Note: the PDK is modified. The flow below ran on ASAP7 with modified .lib files, in which the cells' delays, pin capacitances and power were randomly rescaled. The results are therefore not those of the original ASAP7. The other PDK files (.lef, .gds, wire RC) are unchanged.

===== src/rtl/rfnoc_conv2bto32b_pack_pkg.sv =====
// rtl/rfnoc_conv2bto32b_pack_pkg.sv - shared QPSK packing constants and slot placement helper
package rfnoc_conv2bto32b_pack_pkg;

    localparam int DEF_ITEM_W = 32;
    localparam int DEF_SYM_W  = 2;
    localparam int DEF_CHDR_W = 64;
    localparam int CTX_USER_W = 4;

    // Bit offset of symbol slot 'slot' inside a word of 'spw' symbols.
    // msb_first puts slot 0 at the top of the word, otherwise at the bottom.
    function automatic int slot_lsb(input int slot, input int spw, input int sym_w,
                                    input bit msb_first);
        return msb_first ? (spw - 1 - slot) * sym_w : slot * sym_w;
    endfunction

endpackage


===== src/rtl/rfnoc_conv2bto32b_pack_axis_pipe_reg.sv =====
// rtl/rfnoc_conv2bto32b_pack_axis_pipe_reg.sv - generic one-deep registered AXIS stage
module rfnoc_conv2bto32b_pack_axis_pipe_reg #(
    parameter int W = 8
) (
    input  logic         i_clk,
    input  logic         i_rst,
    input  logic [W-1:0] i_s_tdata,
    input  logic         i_s_tvalid,
    output logic         o_s_tready,
    output logic [W-1:0] o_m_tdata,
    output logic         o_m_tvalid,
    input  logic         i_m_tready
);

    logic [W-1:0] r_data;
    logic         r_valid;

    assign o_s_tready = !r_valid | i_m_tready;
    assign o_m_tdata  = r_data;
    assign o_m_tvalid = r_valid;

    // Capture a beat whenever the register is empty or being drained this cycle
    always_ff @(posedge i_clk or posedge i_rst) begin
        if (i_rst) begin
            r_data  <= '0;
            r_valid <= 1'b0;
        end else if (i_s_tvalid && o_s_tready) begin
            r_data  <= i_s_tdata;
            r_valid <= 1'b1;
        end else if (i_m_tready) begin
            r_valid <= 1'b0;
        end
    end

endmodule


===== src/rtl/rfnoc_conv2bto32b_pack.sv =====
// rtl/rfnoc_conv2bto32b_pack.sv - packs 2-bit QPSK symbols into 32-bit words with zero-padded packet tail
module rfnoc_conv2bto32b_pack
    import rfnoc_conv2bto32b_pack_pkg::*;
#(
    parameter int ITEM_W    = DEF_ITEM_W,
    parameter int SYM_W     = DEF_SYM_W,
    parameter bit MSB_FIRST = 1'b1,
    parameter int CHDR_W    = DEF_CHDR_W
) (
    input  logic                  axis_data_clk,
    input  logic                  axis_data_rst,
    input  logic [ITEM_W-1:0]     s_payload_tdata,
    input  logic                  s_payload_tlast,
    input  logic                  s_payload_tvalid,
    output logic                  s_payload_tready,
    input  logic [CHDR_W-1:0]     s_context_tdata,
    input  logic [CTX_USER_W-1:0] s_context_tuser,
    input  logic                  s_context_tlast,
    input  logic                  s_context_tvalid,
    output logic                  s_context_tready,
    output logic [ITEM_W-1:0]     m_payload_tdata,
    output logic                  m_payload_tkeep,
    output logic                  m_payload_tlast,
    output logic                  m_payload_tvalid,
    input  logic                  m_payload_tready,
    output logic [CHDR_W-1:0]     m_context_tdata,
    output logic [CTX_USER_W-1:0] m_context_tuser,
    output logic                  m_context_tlast,
    output logic                  m_context_tvalid,
    input  logic                  m_context_tready,
    output logic [31:0]           stat_pkt_count,
    output logic [31:0]           stat_pad_syms
);

    localparam int SPW   = ITEM_W / SYM_W;
    localparam int CNT_W = $clog2(SPW);
    localparam int CTX_W = CHDR_W + CTX_USER_W + 1;
    localparam logic [CNT_W-1:0]  CNT_MAX  = CNT_W'(SPW - 1);
    localparam logic [ITEM_W-1:0] SYM_MASK = {{(ITEM_W - SYM_W){1'b0}}, {SYM_W{1'b1}}};

    logic [CNT_W-1:0]  r_sym_cnt;
    logic [ITEM_W-1:0] r_acc;
    logic [ITEM_W-1:0] r_out_data;
    logic              r_out_last;
    logic              r_out_valid;
    logic [31:0]       r_stat_pkt;
    logic [31:0]       r_stat_pad;

    logic              w_accept;
    logic              w_full;
    logic              w_emit;
    logic [ITEM_W-1:0] w_word;
    logic [CTX_W-1:0]  w_ctx_in;
    logic [CTX_W-1:0]  w_ctx_out;

    assign s_payload_tready = !r_out_valid | m_payload_tready;
    assign w_accept         = s_payload_tvalid & s_payload_tready;
    assign w_full           = (r_sym_cnt == CNT_MAX);
    assign w_emit           = w_accept & (s_payload_tlast | w_full);

    assign m_payload_tdata  = r_out_data;
    assign m_payload_tkeep  = 1'b1;
    assign m_payload_tlast  = r_out_last;
    assign m_payload_tvalid = r_out_valid;
    assign stat_pkt_count   = r_stat_pkt;
    assign stat_pad_syms    = r_stat_pad;

    // Merge the incoming symbol into its slot; unfilled slots are already zero, which forms the pad
    always_comb begin
        w_word = r_acc | ((s_payload_tdata & SYM_MASK)
                          << slot_lsb(int'(r_sym_cnt), SPW, SYM_W, MSB_FIRST));
    end

    // Symbol slot counter and partial-word accumulator, cleared each time a word is handed off
    always_ff @(posedge axis_data_clk or posedge axis_data_rst) begin
        if (axis_data_rst) begin
            r_sym_cnt <= '0;
            r_acc     <= '0;
        end else if (w_accept) begin
            if (w_emit) begin
                r_sym_cnt <= '0;
                r_acc     <= '0;
            end else begin
                r_sym_cnt <= r_sym_cnt + CNT_W'(1);
                r_acc     <= w_word;
            end
        end
    end

    // Output holding register; a new word only loads when the previous one has been taken
    always_ff @(posedge axis_data_clk or posedge axis_data_rst) begin
        if (axis_data_rst) begin
            r_out_data  <= '0;
            r_out_last  <= 1'b0;
            r_out_valid <= 1'b0;
        end else if (w_emit) begin
            r_out_data  <= w_word;
            r_out_last  <= s_payload_tlast;
            r_out_valid <= 1'b1;
        end else if (m_payload_tready) begin
            r_out_valid <= 1'b0;
        end
    end

    // Packet and pad-symbol statistics, counted when the packet's last symbol is accepted
    always_ff @(posedge axis_data_clk or posedge axis_data_rst) begin
        if (axis_data_rst) begin
            r_stat_pkt <= '0;
            r_stat_pad <= '0;
        end else if (w_accept && s_payload_tlast) begin
            r_stat_pkt <= r_stat_pkt + 32'd1;
            r_stat_pad <= r_stat_pad + 32'(CNT_MAX - r_sym_cnt);
        end
    end

    assign w_ctx_in = {s_context_tuser, s_context_tlast, s_context_tdata};

    rfnoc_conv2bto32b_pack_axis_pipe_reg #(
        .W (CTX_W)
    ) u_ctx_reg (
        .i_clk      (axis_data_clk),
        .i_rst      (axis_data_rst),
        .i_s_tdata  (w_ctx_in),
        .i_s_tvalid (s_context_tvalid),
        .o_s_tready (s_context_tready),
        .o_m_tdata  (w_ctx_out),
        .o_m_tvalid (m_context_tvalid),
        .i_m_tready (m_context_tready)
    );

    assign m_context_tuser = w_ctx_out[CTX_W-1 -: CTX_USER_W];
    assign m_context_tlast = w_ctx_out[CHDR_W];
    assign m_context_tdata = w_ctx_out[CHDR_W-1:0];

endmodule

===== config.mk =====
export PLATFORM = asap7
export DESIGN_NAME = rfnoc_conv2bto32b_pack
export DESIGN_NICKNAME = d
export VERILOG_FILES = /design/src/rtl/rfnoc_conv2bto32b_pack_pkg.sv /design/src/rtl/rfnoc_conv2bto32b_pack_axis_pipe_reg.sv /design/src/rtl/rfnoc_conv2bto32b_pack.sv
export SDC_FILE = /design/constraint.sdc
export NUM_CORES = 1
export LEC_CHECK = 0
export BUFFER_PORTS_ARGS = -buffer_cell BUFx3_ASAP7_75t_R
export CAP_MARGIN = 10
export CORE_UTILIZATION = 40
export CORNER = TC
export CTS_CLUSTER_SIZE = 40
export DETAILED_ROUTE_END_ITERATION = 8
export PLACE_DENSITY = 0.74
export SLEW_MARGIN = 20
export SYNTH_ARGS = -nofsm -noshare
export SYNTH_HDL_FRONTEND = slang
export SYNTH_SLANG_ARGS = --single-unit
export TC_NLDM_LIB_FILES = /design/modified/asap7sc7p5t_AO_RVT_TT_nldm_211120.lib /design/modified/asap7sc7p5t_INVBUF_RVT_TT_nldm_220122.lib /design/modified/asap7sc7p5t_OA_RVT_TT_nldm_211120.lib /design/modified/asap7sc7p5t_SIMPLE_RVT_TT_nldm_211120.lib /design/modified/asap7sc7p5t_SEQ_RVT_TT_nldm_220123.lib

===== constraint.sdc =====
# times in ps, capacitances in fF
create_clock -name axis_data_clk -period 850 [get_ports axis_data_clk]
set_input_delay 127.5 -clock axis_data_clk [delete_from_list [all_inputs] [get_ports axis_data_clk]]
set_output_delay 127.5 -clock axis_data_clk [all_outputs]
set_load 0.5 [all_outputs]

===== asap7_excerpts/config.mk =====
# Some lines of asap7/config.mk
# The design's config.mk overrides what is set with ?=.
export DONT_USE_CELLS          = *x1p*_ASAP7* *xp*_ASAP7*
export DONT_USE_CELLS          += SDF* ICG*
export PLACE_DENSITY ?= 0.60
export MIN_ROUTING_LAYER       ?= M2
export MIN_CLK_ROUTING_LAYER   ?= M4
export MAX_ROUTING_LAYER       ?= M7

===== asap7_excerpts/tech.lef =====
# Some lines of asap7/lef/asap7_tech_1x_201209.lef
LAYER M1
  TYPE ROUTING ;
  DIRECTION VERTICAL ;
  PITCH 0.036 ;
  WIDTH 0.018 ;
END M1
LAYER M2
  TYPE ROUTING ;
  DIRECTION HORIZONTAL ;
  WIDTH 0.018 ;
  PITCH 0.045 0.036 ;
END M2
LAYER M3
  TYPE ROUTING ;
  DIRECTION VERTICAL ;
  PITCH 0.036 ;
  WIDTH 0.018 ;
END M3
LAYER M4
  TYPE ROUTING ;
  DIRECTION HORIZONTAL ;
  PITCH 0.048 ;
  WIDTH 0.024 ;
END M4
LAYER M5
  TYPE ROUTING ;
  DIRECTION VERTICAL ;
  PITCH 0.048 ;
  WIDTH 0.024 ;
END M5
LAYER M6
  TYPE ROUTING ;
  DIRECTION HORIZONTAL ;
  PITCH 0.064 ;
  WIDTH 0.032 ;
END M6
LAYER M7
  TYPE ROUTING ;
  DIRECTION VERTICAL ;
  PITCH 0.064 ;
  WIDTH 0.032 ;
  TYPE ROUTING ;
  DIRECTION VERTICAL ;
END M7
# Some lines of asap7/lef/asap7sc7p5t_28_R_1x_220121a.lef
SITE asap7sc7p5t
  CLASS CORE ;
  SIZE 0.054 BY 0.270 ;
END asap7sc7p5t

===== asap7_excerpts/setRC.tcl =====
# Some lines of asap7/setRC.tcl
# Resistance in kohm and capacitance in fF, per um of wire. Final timing uses extracted values instead.
set_layer_rc -layer M2 -resistance 4.62311E-02 -capacitance 1.84542E-01
set_layer_rc -layer M3 -resistance 3.63251E-02 -capacitance 1.53955E-01
set_layer_rc -layer M4 -resistance 2.03083E-02 -capacitance 1.89434E-01
set_layer_rc -layer M5 -resistance 1.93005E-02 -capacitance 1.71593E-01
set_layer_rc -layer M6 -resistance 1.18619E-02 -capacitance 1.76146E-01
set_layer_rc -layer M7 -resistance 1.25311E-02 -capacitance 1.47030E-01
set_wire_rc -signal -resistance 3.23151E-02 -capacitance 1.73323E-01
set_wire_rc -clock -resistance 5.13971E-02 -capacitance 1.44549E-01

===== asap7_excerpts/modified/cells.lib =====
/* modified .lib: these are not the original PDK's values */
/* An excerpt, not the whole library; the values are the modified ones that the flow read. It holds,
   for a selection of cell families, the type with the most instances after synthesis of run 1. Some
   cells of the worst setup path after synthesis of run 1 are included. Delay tables are given for
   some arcs of that path, cut to the rows and columns near its slews and loads. Of an arc's
   conditions, only those that set its delay on the path are kept. Further tables are examples, with
   their first few index points only. All files have the units and conditions of the first. Other
   cells, attributes and tables are omitted. */
/* /design/modified/asap7sc7p5t_AO_RVT_TT_nldm_211120.lib (modified) */
library (asap7sc7p5t_AO_RVT_TT_nldm_211120) {
  delay_model : table_lookup;
  capacitive_load_unit (1,ff);
  leakage_power_unit : "1pW";
  time_unit : "1ps";
  voltage_unit : "1V";
  nom_voltage : 0.7;
  lu_table_template (delay_template_7x7_x1) {
    variable_1 : input_net_transition;
    variable_2 : total_output_net_capacitance;
  }
  cell (AO211x2_ASAP7_75t_R) {
    area : 0.23328;
    pin (Y) {
      direction : output;
      function : "(A1 * A2) + (B) + (C)";
      max_capacitance : 92.16;
      timing () {
        related_pin : "A1";
        timing_sense : positive_unate;
        timing_type : combinational;
        cell_fall (delay_template_7x7_x1) {
          index_1 ("20, 40");
          index_2 ("2.88, 5.76");
          values ( \
            "25.2844, 30.0241", \
            "28.1453, 32.955" \
          );
        }
      }
    }
    pin (A1) {
      direction : input;
      capacitance : 1.08558;
    }
    pin (A2) {
      direction : input;
      capacitance : 1.02287;
    }
    pin (B) {
      direction : input;
      capacitance : 0.984161;
    }
    pin (C) {
      direction : input;
      capacitance : 1.03184;
    }
  }
  cell (AO21x1_ASAP7_75t_R) {
    area : 0.08748;
    leakage_power () {
      value : 214.759;
    }
    pin (Y) {
      direction : output;
      function : "(A1 * A2) + (B)";
      max_capacitance : 46.08;
    }
    pin (A1) {
      direction : input;
      capacitance : 0.66723;
    }
    pin (A2) {
      direction : input;
      capacitance : 0.684024;
    }
    pin (B) {
      direction : input;
      capacitance : 0.684884;
    }
  }
}
/* /design/modified/asap7sc7p5t_INVBUF_RVT_TT_nldm_220122.lib (modified) */
library (asap7sc7p5t_INVBUF_RVT_TT_nldm_211120) {
  lu_table_template (delay_template_7x7_x1) {
    variable_1 : input_net_transition;
    variable_2 : total_output_net_capacitance;
  }
  cell (BUFx2_ASAP7_75t_R) {
    area : 0.0729;
    leakage_power () {
      value : 159.618;
    }
    pin (Y) {
      direction : output;
      function : "A";
      max_capacitance : 92.16;
      timing () {
        related_pin : "A";
        timing_sense : positive_unate;
        timing_type : combinational;
        cell_rise (delay_template_7x7_x1) {
          index_1 ("20, 40, 80");
          index_2 ("2.88, 5.76, 11.52");
          values ( \
            "25.515, 31.5351, 43.0399", \
            "31.04, 37.1229, 48.6769", \
            "38.488, 44.615, 56.2311" \
          );
        }
      }
    }
    pin (A) {
      direction : input;
      capacitance : 0.598392;
    }
  }
  cell (INVx1_ASAP7_75t_R) {
    area : 0.04374;
    leakage_power () {
      value : 55.2515;
    }
    pin (Y) {
      direction : output;
      function : "!A";
      max_capacitance : 46.08;
      timing () {
        related_pin : "A";
        timing_sense : negative_unate;
        timing_type : combinational;
        cell_fall (delay_template_7x7_x1) {
          index_1 ("20, 40, 80");
          index_2 ("5.76, 11.52");
          values ( \
            "33.5134, 56.1428", \
            "42.4093, 64.9226", \
            "57.0424, 82.3238" \
          );
        }
      }
    }
    pin (A) {
      direction : input;
      capacitance : 0.743914;
    }
  }
}
/* /design/modified/asap7sc7p5t_OA_RVT_TT_nldm_211120.lib (modified) */
library (asap7sc7p5t_OA_RVT_TT_nldm_211120) {
  lu_table_template (delay_template_7x7_x1) {
    variable_1 : input_net_transition;
    variable_2 : total_output_net_capacitance;
  }
  power_lut_template (power_template_7x7_x1) {
    variable_1 : input_transition_time;
    variable_2 : total_output_net_capacitance;
  }
  cell (OA21x2_ASAP7_75t_R) {
    area : 0.10206;
    leakage_power () {
      value : 238.281;
    }
    pin (Y) {
      direction : output;
      function : "(A1 * B) + (A2 * B)";
      max_capacitance : 92.16;
      internal_power () {
        related_pin : "B";
        when : "(!A1 * A2)";
        rise_power (power_template_7x7_x1) {
          index_1 ("5, 10, 20");
          index_2 ("1.44, 2.88, 5.76");
          values ( \
            "0.152752, 0.160134, 0.167623", \
            "0.149496, 0.156655, 0.164336", \
            "0.145816, 0.14913, 0.157472" \
          );
        }
      }
    }
    pin (A1) {
      direction : input;
      capacitance : 0.637887;
    }
    pin (A2) {
      direction : input;
      capacitance : 0.672625;
    }
    pin (B) {
      direction : input;
      capacitance : 0.658552;
    }
  }
  cell (OAI21x1_ASAP7_75t_R) {
    area : 0.11664;
    pin (Y) {
      direction : output;
      function : "(!A1 * !A2) + (!B)";
      max_capacitance : 46.08;
      timing () {
        related_pin : "A2";
        timing_sense : negative_unate;
        timing_type : combinational;
        cell_fall (delay_template_7x7_x1) {
          index_1 ("40, 80, 160");
          index_2 ("1.44, 2.88, 5.76");
          values ( \
            "16.4278, 21.3162, 29.9736", \
            "21.0962, 27.2413, 37.5169", \
            "26.9673, 35.3516, 48.6625" \
          );
        }
      }
    }
    pin (A1) {
      direction : input;
      capacitance : 1.27926;
    }
    pin (A2) {
      direction : input;
      capacitance : 1.09537;
    }
    pin (B) {
      direction : input;
      capacitance : 1.43829;
    }
  }
}
/* /design/modified/asap7sc7p5t_SIMPLE_RVT_TT_nldm_211120.lib (modified) */
library (asap7sc7p5t_SIMPLE_RVT_TT_nldm_211120) {
  lu_table_template (delay_template_7x7_x1) {
    variable_1 : input_net_transition;
    variable_2 : total_output_net_capacitance;
  }
  power_lut_template (power_template_7x7_x1) {
    variable_1 : input_transition_time;
    variable_2 : total_output_net_capacitance;
  }
  cell (AND2x2_ASAP7_75t_R) {
    area : 0.08748;
    leakage_power () {
      value : 328.031;
    }
    pin (Y) {
      direction : output;
      function : "(A * B)";
      max_capacitance : 92.16;
      timing () {
        related_pin : "A";
        timing_sense : positive_unate;
        timing_type : combinational;
        cell_rise (delay_template_7x7_x1) {
          index_1 ("5, 10");
          index_2 ("1.44, 2.88, 5.76");
          values ( \
            "15.5011, 18.3594, 23.3256", \
            "16.4673, 19.3171, 24.3024" \
          );
        }
      }
    }
    pin (A) {
      direction : input;
      capacitance : 0.45916;
    }
    pin (B) {
      direction : input;
      capacitance : 0.500006;
    }
  }
  cell (FAx1_ASAP7_75t_R) {
    area : 0.20412;
    pin (CON) {
      direction : output;
      function : "(!A * !B) + (!A * !CI) + (!B * !CI)";
      max_capacitance : 46.08;
      timing () {
        related_pin : "B";
        timing_sense : negative_unate;
        timing_type : combinational;
        when : "(!A * CI)";
        cell_rise (delay_template_7x7_x1) {
          index_1 ("40, 80, 160");
          index_2 ("2.88, 5.76");
          values ( \
            "59.0697, 86.469", \
            "75.2252, 102.843", \
            "99.2659, 133.603" \
          );
        }
      }
    }
    pin (SN) {
      direction : output;
      function : "(A * B * !CI) + (A * !B * CI) + (!A * B * CI) + (!A * !B * !CI)";
      max_capacitance : 46.08;
    }
    pin (A) {
      direction : input;
      capacitance : 1.79042;
    }
    pin (B) {
      direction : input;
      capacitance : 1.95678;
    }
    pin (CI) {
      direction : input;
      capacitance : 1.46457;
    }
  }
  cell (MAJx2_ASAP7_75t_R) {
    area : 0.13122;
    leakage_power () {
      value : 216.305;
    }
    pin (Y) {
      direction : output;
      function : "(A * B) + (A * C) + (B * C)";
      max_capacitance : 92.16;
    }
    pin (A) {
      direction : input;
      capacitance : 0.585666;
    }
    pin (B) {
      direction : input;
      capacitance : 1.10516;
    }
    pin (C) {
      direction : input;
      capacitance : 0.93983;
    }
  }
  cell (NAND2x1_ASAP7_75t_R) {
    area : 0.08748;
    leakage_power () {
      value : 135.941;
    }
    pin (Y) {
      direction : output;
      function : "(!A) + (!B)";
      max_capacitance : 46.08;
      timing () {
        related_pin : "A";
        timing_sense : negative_unate;
        timing_type : combinational;
        cell_rise (delay_template_7x7_x1) {
          index_1 ("5, 10, 20");
          index_2 ("0.72, 1.44");
          values ( \
            "8.61299, 11.0733", \
            "10.0368, 12.5778", \
            "13.0731, 15.5662" \
          );
        }
      }
    }
    pin (A) {
      direction : input;
      capacitance : 1.0595;
    }
    pin (B) {
      direction : input;
      capacitance : 1.05965;
    }
  }
  cell (NOR2x1_ASAP7_75t_R) {
    area : 0.08748;
    leakage_power () {
      value : 114.067;
    }
    pin (Y) {
      direction : output;
      function : "(!A * !B)";
      max_capacitance : 46.08;
      timing () {
        related_pin : "A";
        timing_sense : negative_unate;
        timing_type : combinational;
        cell_rise (delay_template_7x7_x1) {
          index_1 ("5, 10, 20");
          index_2 ("0.72, 1.44");
          values ( \
            "10.1608, 13.2324", \
            "11.8069, 14.9027", \
            "14.4205, 17.8654" \
          );
        }
      }
    }
    pin (A) {
      direction : input;
      capacitance : 0.89121;
    }
    pin (B) {
      direction : input;
      capacitance : 0.90529;
    }
  }
  cell (OR3x1_ASAP7_75t_R) {
    area : 0.08748;
    leakage_power () {
      value : 122.495;
    }
    pin (Y) {
      direction : output;
      function : "(A) + (B) + (C)";
      max_capacitance : 46.08;
    }
    pin (A) {
      direction : input;
      capacitance : 0.768962;
    }
    pin (B) {
      direction : input;
      capacitance : 0.718981;
    }
    pin (C) {
      direction : input;
      capacitance : 0.719352;
    }
  }
  cell (OR4x1_ASAP7_75t_R) {
    area : 0.10206;
    pin (Y) {
      direction : output;
      function : "(A) + (B) + (C) + (D)";
      max_capacitance : 46.08;
      timing () {
        related_pin : "C";
        timing_sense : positive_unate;
        timing_type : combinational;
        cell_fall (delay_template_7x7_x1) {
          index_1 ("20, 40");
          index_2 ("0.72, 1.44");
          values ( \
            "51.9281, 57.3624", \
            "57.0597, 62.4765" \
          );
        }
      }
    }
    pin (A) {
      direction : input;
      capacitance : 0.775028;
    }
    pin (B) {
      direction : input;
      capacitance : 0.717411;
    }
    pin (C) {
      direction : input;
      capacitance : 0.71211;
    }
    pin (D) {
      direction : input;
      capacitance : 0.737402;
    }
  }
  cell (TIEHIx1_ASAP7_75t_R) {
    area : 0.04374;
    leakage_power () {
      value : 0.920675;
    }
    pin (H) {
      direction : output;
      function : "1";
    }
  }
  cell (XNOR2x2_ASAP7_75t_R) {
    area : 0.16038;
    leakage_power () {
      value : 250.729;
    }
    pin (Y) {
      direction : output;
      function : "(A * B) + (!A * !B)";
      max_capacitance : 92.16;
      timing () {
        related_pin : "B";
        timing_sense : negative_unate;
        timing_type : combinational;
        when : "!A";
        cell_rise (delay_template_7x7_x1) {
          index_1 ("20, 40");
          index_2 ("1.44, 2.88");
          values ( \
            "24.5417, 27.0206", \
            "28.2517, 30.7284" \
          );
        }
      }
      internal_power () {
        related_pin : "B";
        when : "!A";
        rise_power (power_template_7x7_x1) {
          index_1 ("5, 10, 20");
          index_2 ("1.44, 2.88");
          values ( \
            "0.641495, 0.651763", \
            "0.636309, 0.646151", \
            "0.628672, 0.638514" \
          );
        }
      }
    }
    pin (A) {
      direction : input;
      capacitance : 1.06992;
    }
    pin (B) {
      direction : input;
      capacitance : 1.03438;
    }
  }
}
/* /design/modified/asap7sc7p5t_SEQ_RVT_TT_nldm_220123.lib (modified) */
library (asap7sc7p5t_SEQ_RVT_TT_nldm_220123) {
  lu_table_template (delay_template_7x7) {
    variable_1 : input_net_transition;
    variable_2 : total_output_net_capacitance;
  }
  power_lut_template (passive_power_template_7x1) {
    variable_1 : input_transition_time;
  }
  cell (DFFASRHQNx1_ASAP7_75t_R) {
    area : 0.37908;
    leakage_power () {
      value : 530.941;
    }
    pin (QN) {
      direction : output;
      function : "IQN";
      max_capacitance : 46.08;
      timing () {
        related_pin : "CLK";
        timing_sense : non_unate;
        timing_type : rising_edge;
        cell_rise (delay_template_7x7) {
          index_1 ("5, 10, 20");
          index_2 ("0.72, 1.44");
          values ( \
            "48.2088, 53.0842", \
            "49.8301, 54.7039", \
            "52.9841, 57.8742" \
          );
        }
      }
    }
    pin (CLK) {
      direction : input;
      capacitance : 0.467528;
      internal_power () {
        when : "(!D * !RESETN * !SETN * !QN)";
        rise_power (passive_power_template_7x1) {
          index_1 ("5, 10, 20");
          values ( \
            "0.315077, 0.311647, 0.305889" \
          );
        }
      }
    }
    pin (D) {
      direction : input;
      capacitance : 0.567296;
    }
    pin (RESETN) {
      direction : input;
      capacitance : 0.747188;
    }
    pin (SETN) {
      direction : input;
      capacitance : 1.09024;
    }
    ff (IQN,IQNN) {
      clear : "!SETN";
      clocked_on : "CLK";
      next_state : "!D";
      preset : "!RESETN";
    }
  }
}

(results with the modified .lib)
* Word-level counts from Yosys, hierarchy flattened
Cells that the tools add are included.
** Word-level totals
- Register bits after elaboration :: 204
- Input port bits :: 108
- Word-level logic and storage cells :: 34
- Output and inout bits :: 171
** Operators by class
- Add/sub/neg operators :: 5
- Muxes and demuxes :: 6
- Shifts and indexed selects :: 1
- Reduce and logical (&&, ||, !) cells :: 6
- Equal/unequal tests :: 1
- Bitwise gates (word level) :: 6
** Operators by type and width (count)
- adder 32 x 1 -> 32 bit (second input constant) :: 1
- adder 32 bit :: 1
- 2-to-1 mux 32 bit :: 1
- OR 32 bit :: 1
- left shift 2 x 32 -> 32 bit :: 1
- subtractor 4 x 4 -> 5 bit (first input constant) :: 2
- adder 4 x 1 -> 4 bit (second input constant) :: 1
- == test 4 bit (second input constant) :: 1
- 2-to-1 mux 1 bit :: 4
- 2-to-1 mux 4 bit :: 1
- nonzero test 2 bit :: 2
- OR 1 bit :: 3
- AND 1 bit :: 2
- logical AND 1 bit :: 2
- zero test 1 bit :: 2

* Logic depth before layout (Yosys ltp)
Gate-level depths: netlist of run 1.
- Depth in word-level cells :: 5
- Depth in mapped cells :: 8
- Mapped depth without buffers :: 7

* Cells and area by module
From an unflattened synthesis of run 1, not the netlist that was laid out.
** Second synthesis, totals
- Cell total of the unflattened synthesis :: 930
- Area total of the unflattened synthesis :: 142.447 µm²
** By module, submodules not included
- rfnoc_conv2bto32b_pack :: cells each 631, times used 1, area an instance 97.438 µm²
- rfnoc_conv2bto32b_pack_axis_pipe_reg :: cells each 299, times used 1, area an instance 45.008 µm²

* Worst setup path after synthesis of run 1
No wires, ideal clock.
- Kind :: flip-flop to flip-flop
- Start point :: reg r_sym_cnt[1]
- End point :: reg r_stat_pad[21] (netlist: stat_pad_syms[21])
- Data arrival time :: 394.8 ps
- Path buffers :: 2
- Library setup time :: 17.4 ps
- Clock period less this slack :: 412.2 ps
- Cell stages (with the launch flop) :: 9
- Path slack :: 437.8 ps
- Cells stage by stage :: DFFASRHQNx1 BUFx2 INVx1 FAx1 OAI21x1 AO211x2 BUFx2 OR4x1 XNOR2x2
** On the way
- Cells in the longest elaborated chain, start to end :: 2
** RTL lines
- start, declared :: RTL line rfnoc_conv2bto32b_pack.sv:41 : logic [CNT_W-1:0] r_sym_cnt;
- start signal, assigned :: RTL line rfnoc_conv2bto32b_pack.sv:84 : r_sym_cnt <= r_sym_cnt + CNT_W'(1);
- subtractor 4 x 4 -> 5 bit :: RTL line rfnoc_conv2bto32b_pack.sv:112 : r_stat_pad <= r_stat_pad + 32'(CNT_MAX - r_sym_cnt);
- adder 32 bit :: RTL line rfnoc_conv2bto32b_pack.sv:112
- end signal, assigned :: RTL line rfnoc_conv2bto32b_pack.sv:112
- end, declared :: RTL line rfnoc_conv2bto32b_pack.sv:47 : logic [31:0] r_stat_pad;
No other way between the ends.
A chain may end at the register's enable or synchronous reset.

* Worst setup path in the final report of run 1
- Start point :: reg r_sym_cnt[1]
- End point :: reg r_stat_pad[22] (netlist: stat_pad_syms[22])
Same word-level chain as after synthesis.

* Cells and area after synthesis of run 1, for the excerpt's cell types
** Cells by type
- DFFASRHQNx1 :: count 204, total area 77.332 µm²
- INVx1 :: count 177, total area 7.742 µm²
- OA21x2 :: count 96, total area 9.798 µm²
- AO21x1 :: count 77, total area 6.736 µm²
- XNOR2x2 :: count 53, total area 8.500 µm²
- BUFx2 :: count 48, total area 3.499 µm²
- NOR2x1 :: count 39, total area 3.412 µm²
- OR3x1 :: count 37, total area 3.237 µm²
- OR4x1 :: count 22, total area 2.245 µm²
- NAND2x1 :: count 18, total area 1.575 µm²
- AND2x2 :: count 11, total area 0.962 µm²
- OAI21x1 :: count 5, total area 0.583 µm²
- MAJx2 :: count 2, total area 0.262 µm²
- AO211x2 :: count 1, total area 0.233 µm²
- FAx1 :: count 1, total area 0.204 µm²
- TIEHIx1 :: count 1, total area 0.044 µm²
- types not in the excerpt (14) :: count 128, total area 14.653 µm²
- total :: count 920, total area 141.018 µm²

* Worst setup path after synthesis of run 1, arc by arc
No wires, ideal clock.
** Launch
- Kind :: flip-flop to flip-flop
- Launch clock arrival :: 0.0 ps
** Arc by arc
- DFFASRHQNx1 :: timing arc CLK -> QN, edges rise -> rise, input transition 0.0 ps, fanout 2, load 1.30 fF, arc delay 50.5 ps
- BUFx2 :: timing arc A -> Y, edges rise -> rise, input transition 23.4 ps, fanout 10, load 6.68 fF, arc delay 34.3 ps
- INVx1 :: timing arc A -> Y, edges rise -> fall, input transition 33.0 ps, fanout 10, load 8.73 fF, arc delay 50.9 ps
- FAx1 :: timing arc B -> CON, edges fall -> rise, input transition 75.1 ps, fanout 4, load 4.28 fF, arc delay 86.6 ps
- OAI21x1 :: timing arc A2 -> Y, edges rise -> fall, input transition 120.8 ps, fanout 2, load 2.42 fF, arc delay 29.1 ps
- AO211x2 :: timing arc A1 -> Y, edges fall -> fall, input transition 35.2 ps, fanout 7, load 4.51 fF, arc delay 30.2 ps
- BUFx2 :: timing arc A -> Y, edges fall -> fall, input transition 17.6 ps, fanout 10, load 7.50 fF, arc delay 34.1 ps
- OR4x1 :: timing arc C -> Y, edges fall -> fall, input transition 29.4 ps, fanout 1, load 0.92 fF, arc delay 55.8 ps
- XNOR2x2 :: timing arc B -> Y, edges fall -> rise, input transition 20.9 ps, fanout 1, load 0.57 fF, arc delay 23.2 ps
** End of the path
- Data arrival time :: 394.8 ps
- Required time :: 832.6 ps
- Path slack :: 437.8 ps

(results with the modified .lib)
==> results.yml, run 1 <==
die:
  initial_core_util_pct: 40.4
  io_pins: 279
  die_w_um: 20.8
  fp-row-count: 69
  core_area_um2: 349
  die_area_um2: 432
  die_h_um: 20.8
final_layout:
  regArea_um2: 77.3
  multi_input_area_um2: 52.4
  drive_above_1_share_pct: 36.8
  fillCellCount: 1776
  final_nets: 1467
  antennaDiodeCount: 0
  area_growth_pct: 27.0
  finish.instance_area_um2: 179
synthesis:
  synth_comb_area_leader: "compound AO/OA/AOI/OAI gates"
  synth_area_per_cell_um2: 0.153
  synth.distinct_cells: 30
  yosysSeqAreaShare_pct: 54.8
  synth_cells: 920
  syn-cell-area_um2: 141
  synthSimpleGateAreaFrac_pct: 11.5
  ys_warn_count: 1
  synthAdderAreaFrac_pct: 0.331
  synth_xor_xnor_area_share_pct: 6.27
  synth_compound_area_share_pct: 19.0
  synth_seq_cells: 204
pwr:
  p_per_area_nw_per_um2: 4780
  ir_drop_mv: 1.65
  power.share.sequential_pct: 43.6
  intPower_mw: 0.605
  p_sw_share_pct: 29.2
  leakagePower_nw: 186
  combPwrFrac_pct: 29.4
  switchingPower_mw: 0.250
  power_frac_clock_pct: 27.0
global_route:
  grt_max_degree: 109
  grt_pass1_wl_mm: 4.88
  grt_overflow: 0
  grt_usage_pct: 8.64
  grt_pass1_vias: 9286
clocking:
  cts.sinks: 204
  cts_setup_buffers: 0
  clk_latency_ps: 101
  h-tree-depth: 1
  cts_hold_buf: 0
  cts.path.max_buffers: 3
  cts-root-buf: "BUFx4"
  post_cts_resized: 0
  cts_tree: "done"
  path_clk_slew_ps: 16
  cts_buffers: 24
sta:
  rsz0062_at_grt: "no"
  hold_viol: 0
  relSlewSlack_pct: 28.1
  setup_viol: 0
  final_max_slew_viol_count: 0
  worst_pin_slew_ps: 230
  clock_skew_ps: 8.81
  period_share_pct: 57.7
  fmax_ghz: 2.04
  fin_tns_setup_ps: 0
  timing.final.crit_period_ps: 491
setup_path:
  crit_path_start_kind: "flip-flop"
  crit_fanout: 16
  path_class: "reg2reg"
  crit_arrival_ps: 571
  cp_data_required_time_ps: 931
  rr_startpoint: "r_sym_cnt[1]"
  crit_path_end_kind: "flip-flop"
  rrSetupSlack_ps: 359
  r2r_cells: 6
  worstReg2RegEnd: "stat_pad_syms[22]"
drt:
  ant_nets: 0
  route.vias.total: 10200
  routedWlPerCell_um: 2.09
  wl_mm: 3.17
  drt-vias-per-instance: 6.76
  wl_m4_um: 324
  drtIter0Drc: 266
  drt_pass1_iterations: 4
  wl_m3_mm: 1.49
  routedLengthm2_mm: 1.11
  drc: 0
placement:
  place_area_um2: 173
  portBuffers: 247
  dpl.hpwl_mm: 2.27
  gp_congestion: 0.571
job:
  drv_cap: 0
worst_hold_path:
  min_path_type: "in2async"
run_status:
  outcome: "complete, no violations"
## layout by cell type (no fill, tap or decap), drive strengths merged
cell,count
AO21,77
OAI21,5
AOI21,43
AO22,1
INV,181
OR3,37
NAND2,18
XNOR2,54
OA211,32
MAJ,2
AND3,11
AOI211,1
NOR2,39
AOI22,3
NOR3,3
AND2,11
AO211,1
OA21,96
TIEHI,205
XOR2,1
BUF,295
FA,1
OR5,12
AND4,6
DFFASRHQN,204
OR2,9
AND5,4
OR4,23
## area by class of cell
type	count	share of cell area [%]
well taps	138	2.25
tie cells	205	5.01
clock inverters	4	0.147
flip-flops and latches	204	43.2
clock buffers	39	3.00
multi-input cells	490	29.3
inverters	177	4.35
repair buffers	256	12.8
## metal layers
layer  vias up  track usage (%)  share of wire [%]
M7           -                0                  0
M3         724             16.5                 47
M4         217             2.63                 10
M6           0                0                  0
M5           0             4.10                7.7
M2        5619             19.5                 35
M1        3674                -                  -
## cells in the mapped netlist
master | n | area [µm²]
AO22x1 | 1 | 0.131
TIEHIx1 | 1 | 0.0437
OR2x2 | 9 | 0.787
DFFASRHQNx1 | 204 | 77.3
OR4x2 | 1 | 0.117
BUFx2 | 48 | 3.50
AOI22x1 | 3 | 0.437
NOR2x1 | 39 | 3.41
AOI21x1 | 43 | 5.02
AND2x2 | 11 | 0.962
OAI21x1 | 5 | 0.583
OA211x2 | 32 | 3.73
XNOR2x1 | 1 | 0.175
NOR3x1 | 3 | 0.481
AOI211x1 | 1 | 0.175
AND5x1 | 4 | 0.467
OR5x1 | 12 | 1.40
FAx1 | 1 | 0.204
AND3x1 | 11 | 0.962
XNOR2x2 | 53 | 8.50
NAND2x1 | 18 | 1.57
AO21x1 | 77 | 6.74
AND4x1 | 6 | 0.612
AO211x2 | 1 | 0.233
OA21x2 | 96 | 9.80
OR4x1 | 22 | 2.25
XOR2x2 | 1 | 0.160
OR3x1 | 37 | 3.24
MAJx2 | 2 | 0.262
INVx1 | 177 | 7.74
## worst max path at each step
stage	start	to	slack (ps)	cells past startpoint
3_5_place_dp	r_sym_cnt[1]	stat_pad_syms[22]	374	6
2_1_floorplan	axis_data_rst	m_payload_tdata[0]	32	1
4_1_cts	r_sym_cnt[1]	stat_pad_syms[22]	370	6
3_3_place_gp	r_sym_cnt[3]	m_payload_tdata[22]	366	6
5_1_grt	r_sym_cnt[1]	stat_pad_syms[22]	357	6
6_report	r_sym_cnt[1]	stat_pad_syms[22]	359	6
## cells by family (layout without fill, tap and decap cells)
group	after synthesis	after routing
AOI/OAI and AO/OA	259	259
xor gates and xnor gates	55	55
adders and majority gates	3	3
buffers and inverters	225	476
DFF	204	204
other	1	205
and+or+nand+nor	173	173
## flip-flops by register name, summed over array words and instances (netlist names)
register / flops
stat_pad_syms: 32
u_ctx_reg.o_m_tdata: 69
stat_pkt_count: 32
r_sym_cnt: 4
u_ctx_reg.o_m_tvalid: 1
m_payload_tlast: 1
r_acc: 32
m_payload_tdata: 32
m_payload_tvalid: 1
## power groups by stage
stage          clock, mW  sequential [mW]  combinational [mW]
2_1_floorplan          0            0.372               0.173
3_3_place_gp           0            0.378               0.250
3_5_place_dp           0            0.379               0.252
4_1_cts            0.234            0.373               0.253
5_1_grt            0.244            0.376               0.264
6_report           0.231            0.373               0.252
## worst max-delay path: stages (launching register included)
cell         delay, ps
DFFASRHQNx1         94
INVx1               84
FAx1               109
OAI21x1             33
AO211x2             41
OR5x1               75
XNOR2x2             25
## through the flow
stage | std cells | setup WS (ps) | power [mW] | utilization (%) | hold WS, ps
6_report | 1513 | 359 | 0.856 | 51.3 | 42.7
5_1_grt | 1513 | 357 | 0.883 | 51.3 | 37.2
4_1_cts | 1512 | 370 | 0.860 | 51.2 | 43.1
3_5_place_dp | 1469 | 374 | 0.631 | 49.6 | 53.9
3_3_place_gp | 1468 | 366 | 0.628 | 49.5 | 53.5
2_1_floorplan | 1124 | 31.9 | 0.545 | - | 51.8
No activity file was read; power rests on OpenSTA's default activity.
==> run 2: changes to the inputs <==
ABC_AREA = 1   (was unset)
clock period = 470 ps   (was 850 ps; I/O delays follow)
(results with the modified .lib)
==> run 2 against run 1 <==
Sequential cell count is the same. Register-to-register slack lost 240 ps. Combinational power grew 100%. Hold slack lost 35 ps. Wire length shrank 0.76%. Clock power grew 84%. First-iteration DRC count shrank 1.1%. Clock-buffer cell count shrank 3. Sequential share of layout area shrank 2.6 points. Via count grew 3.0%. Synthesized area grew 4.6%. Critical endpoint is now stat_pad_syms[8]. Largest cell class unchanged. Highest routed layer unchanged.
==> results.yml, run 2 <==
synthesis:
  synth_commonest_cells: "DFFASRHQNx1 (204), INVx1 (203), AO21x1 (155)"
  synth_cells: 1023
  syn-cell-area_um2: 147
  yosys.area.top_type_share_pct: 52.4
  synth_area_per_cell_um2: 0.144
  synth_top_flop_cell: "DFFASRHQNx1"
  async_reset_ff_share_pct: 100
  yosysSeqAreaShare_pct: 52.4
  synth_seq_cells: 204
  synth.area.top_cells: "DFFASRHQNx1 (52%), AO21x1 (9.2%), NOR2x1 (8.7%)"
  synth.most_common_cell: "DFFASRHQNx1"
  ys_warn_count: 1
  synth.distinct_cells: 38
  synth_top_cell_by_area: "DFFASRHQNx1"
drt:
  drt_pass1_iterations: 4
  wl_mm: 3.14
  routedWlPerCell_um: 1.85
  route.vias.total: 10500
  drt-vias-per-instance: 6.19
  ant_nets: 0
  drc: 0
  drtIter0Drc: 263
die:
  die_h_um: 21.2
  fp-row-count: 70
  die_area_um2: 449
  die_w_um: 21.2
  io_pins: 279
  initial_core_util_pct: 40.7
  core_area_um2: 362
placement:
  gp_congestion: 0.584
  place_area_um2: 179
  portBuffers: 247
  dpl.hpwl_mm: 2.28
run_status:
  outcome: "complete, no violations"
setup_path:
  worstReg2RegEnd: "stat_pad_syms[8]"
  crit_path_start_kind: "flip-flop"
  cp_data_required_time_ps: 550
  rr_startpoint: "r_sym_cnt[1]"
  rrSetupSlack_ps: 117
  crit_arrival_ps: 432
  crit_fanout: 10
  path_class: "reg2reg"
  r2r_cells: 7
  crit_path_end_kind: "flip-flop"
final_layout:
  most-common-layout-cells: "BUFx3 (256), TIEHIx1 (205), DFFASRHQNx1 (204)"
  largest_reg_flops: 69
  multi_input_area_um2: 55.9
  drive_above_1_share_pct: 31.0
  regArea_um2: 77.3
  area_growth_pct: 29.3
  fillCellCount: 1742
  final_nets: 1655
  finish.instance_area_um2: 191
  antennaDiodeCount: 0
  layout_commonest_cell: "BUFx3"
sta:
  setup_viol: 0
  relSlewSlack_pct: 51.9
  fin_tns_setup_ps: 0
  clock_skew_ps: 7.03
  hold_viol: 0
  period_share_pct: 75.0
  rsz0062_at_grt: "no"
  worst_pin_slew_ps: 154
  final_max_slew_viol_count: 0
  fmax_ghz: 2.84
  timing.final.crit_period_ps: 353
clocking:
  cts_setup_buffers: 0
  post_cts_resized: 0
  cts_tree: "done"
  path_clk_slew_ps: 17
  clk_latency_ps: 97
  cts_buffers: 23
  h-tree-depth: 1
  cts.path.max_buffers: 3
  cts-root-buf: "BUFx4"
  cts.sinks: 204
global_route:
  grt_max_degree: 88
  grt_usage_pct: 8.31
  grt_pass1_wl_mm: 5.03
  grt_pass1_vias: 9673
  grt_overflow: 0
pwr:
  total_power_mw: 1.57
  ir_drop_mv: 2.16
  leakagePower_nw: 215
  p_per_area_nw_per_um2: 8260
worst_hold_path:
  min_path_type: "in2async"
job:
  drv_cap: 0
run 2: cell types whose count changed after synthesis, moves of 52 or more:
cell     before  now
NOR2x1       39  146
OA21x2       96   10
AO21x1       77  155
AND3x1       11   74
XNOR2x2      53    0
XOR2x2        1   53
run 2: kinds of logic (layout without fill, tap and decap cells):
family / count (synthesis) / after routing / synth area share (%)
simple gates: 315 / 315 / 19.7
buf+inv: 256 / 591 / 9.64
flops: 204 / 204 / 52.4
compound gates: 191 / 191 / 12.0
xor+xnor: 55 / 55 / 6.00
fa+ha+maj: 1 / 1 / 0.138
other cells: 1 / 205 / 0.0297
run 2: power by group:
part,total [mW],switching [mW],internal [mW]
Combinational,0.505,0.221,0.284
Clock,0.426,0.184,0.243
Sequential,0.644,0.0649,0.579
Total,1.57,0.469,1.11
run 2: per-layer routing:
layer	GRT usage, %	wire [µm]	part of all wire, %
M6	0	0	0
M4	2.97	406	13
M5	1.90	106	3.4
M3	15.4	1410	45
M7	0	0	0
M2	20.8	1220	39
run 2: through the flow:
| step | std cells | worst slack (ps) | hold slack (ps) | utilization (%) |
|---|---|---|---|---|
| 6_report | 1702 | 117 | 7.35 | 52.6 |
| 2_1_floorplan | 1227 | 61.7 | 53.0 | - |
| 5_1_grt | 1702 | 108 | -0.186 | 52.6 |
| 3_3_place_gp | 1582 | 124 | 54.5 | 49.4 |
| 3_5_place_dp | 1582 | 121 | 54.9 | 49.4 |
| 4_1_cts | 1696 | 119 | 0.230 | 52.4 |
run 2: timing repair:
action | CTS | global route
hold buffers | 73 | 5
hold endpoints to repair | 72 | 35
endpoints found under the setup margin | 0 | 0
run 2: worst max-delay path, cell delays in order (launching register included):
cell         delay (ps)
DFFASRHQNx1          82
INVx2                36
FAx1                 53
NAND2x1              21
AOI21x1              33
AND3x1               58
AND3x1               31
XOR2x2               17
run 2: worst max-delay path by stage:
stage / start / to / slack, ps
after CTS: r_sym_cnt[1] / stat_pad_syms[19] / 119
after global routing: r_sym_cnt[1] / stat_pad_syms[8] / 108
after detailed placement: r_sym_cnt[1] / stat_pad_syms[27] / 121
after global placement: r_sym_cnt[1] / stat_pad_syms[27] / 124
final: r_sym_cnt[1] / stat_pad_syms[8] / 117
after floorplan: axis_data_rst / m_payload_tdata[0] / 62
run 2: area by class of cell:
| type | count | area share [%] |
|---|---|---|
| Tap cell | 140 | 2.14 |
| Clock buffer | 36 | 2.87 |
| Clock inverter | 5 | 0.161 |
| Sequential cell | 204 | 40.6 |
| Multi-Input combinational cell | 562 | 29.3 |
| Inverter | 211 | 4.99 |
| Tie cell | 205 | 4.70 |
| Timing Repair Buffer | 339 | 15.3 |
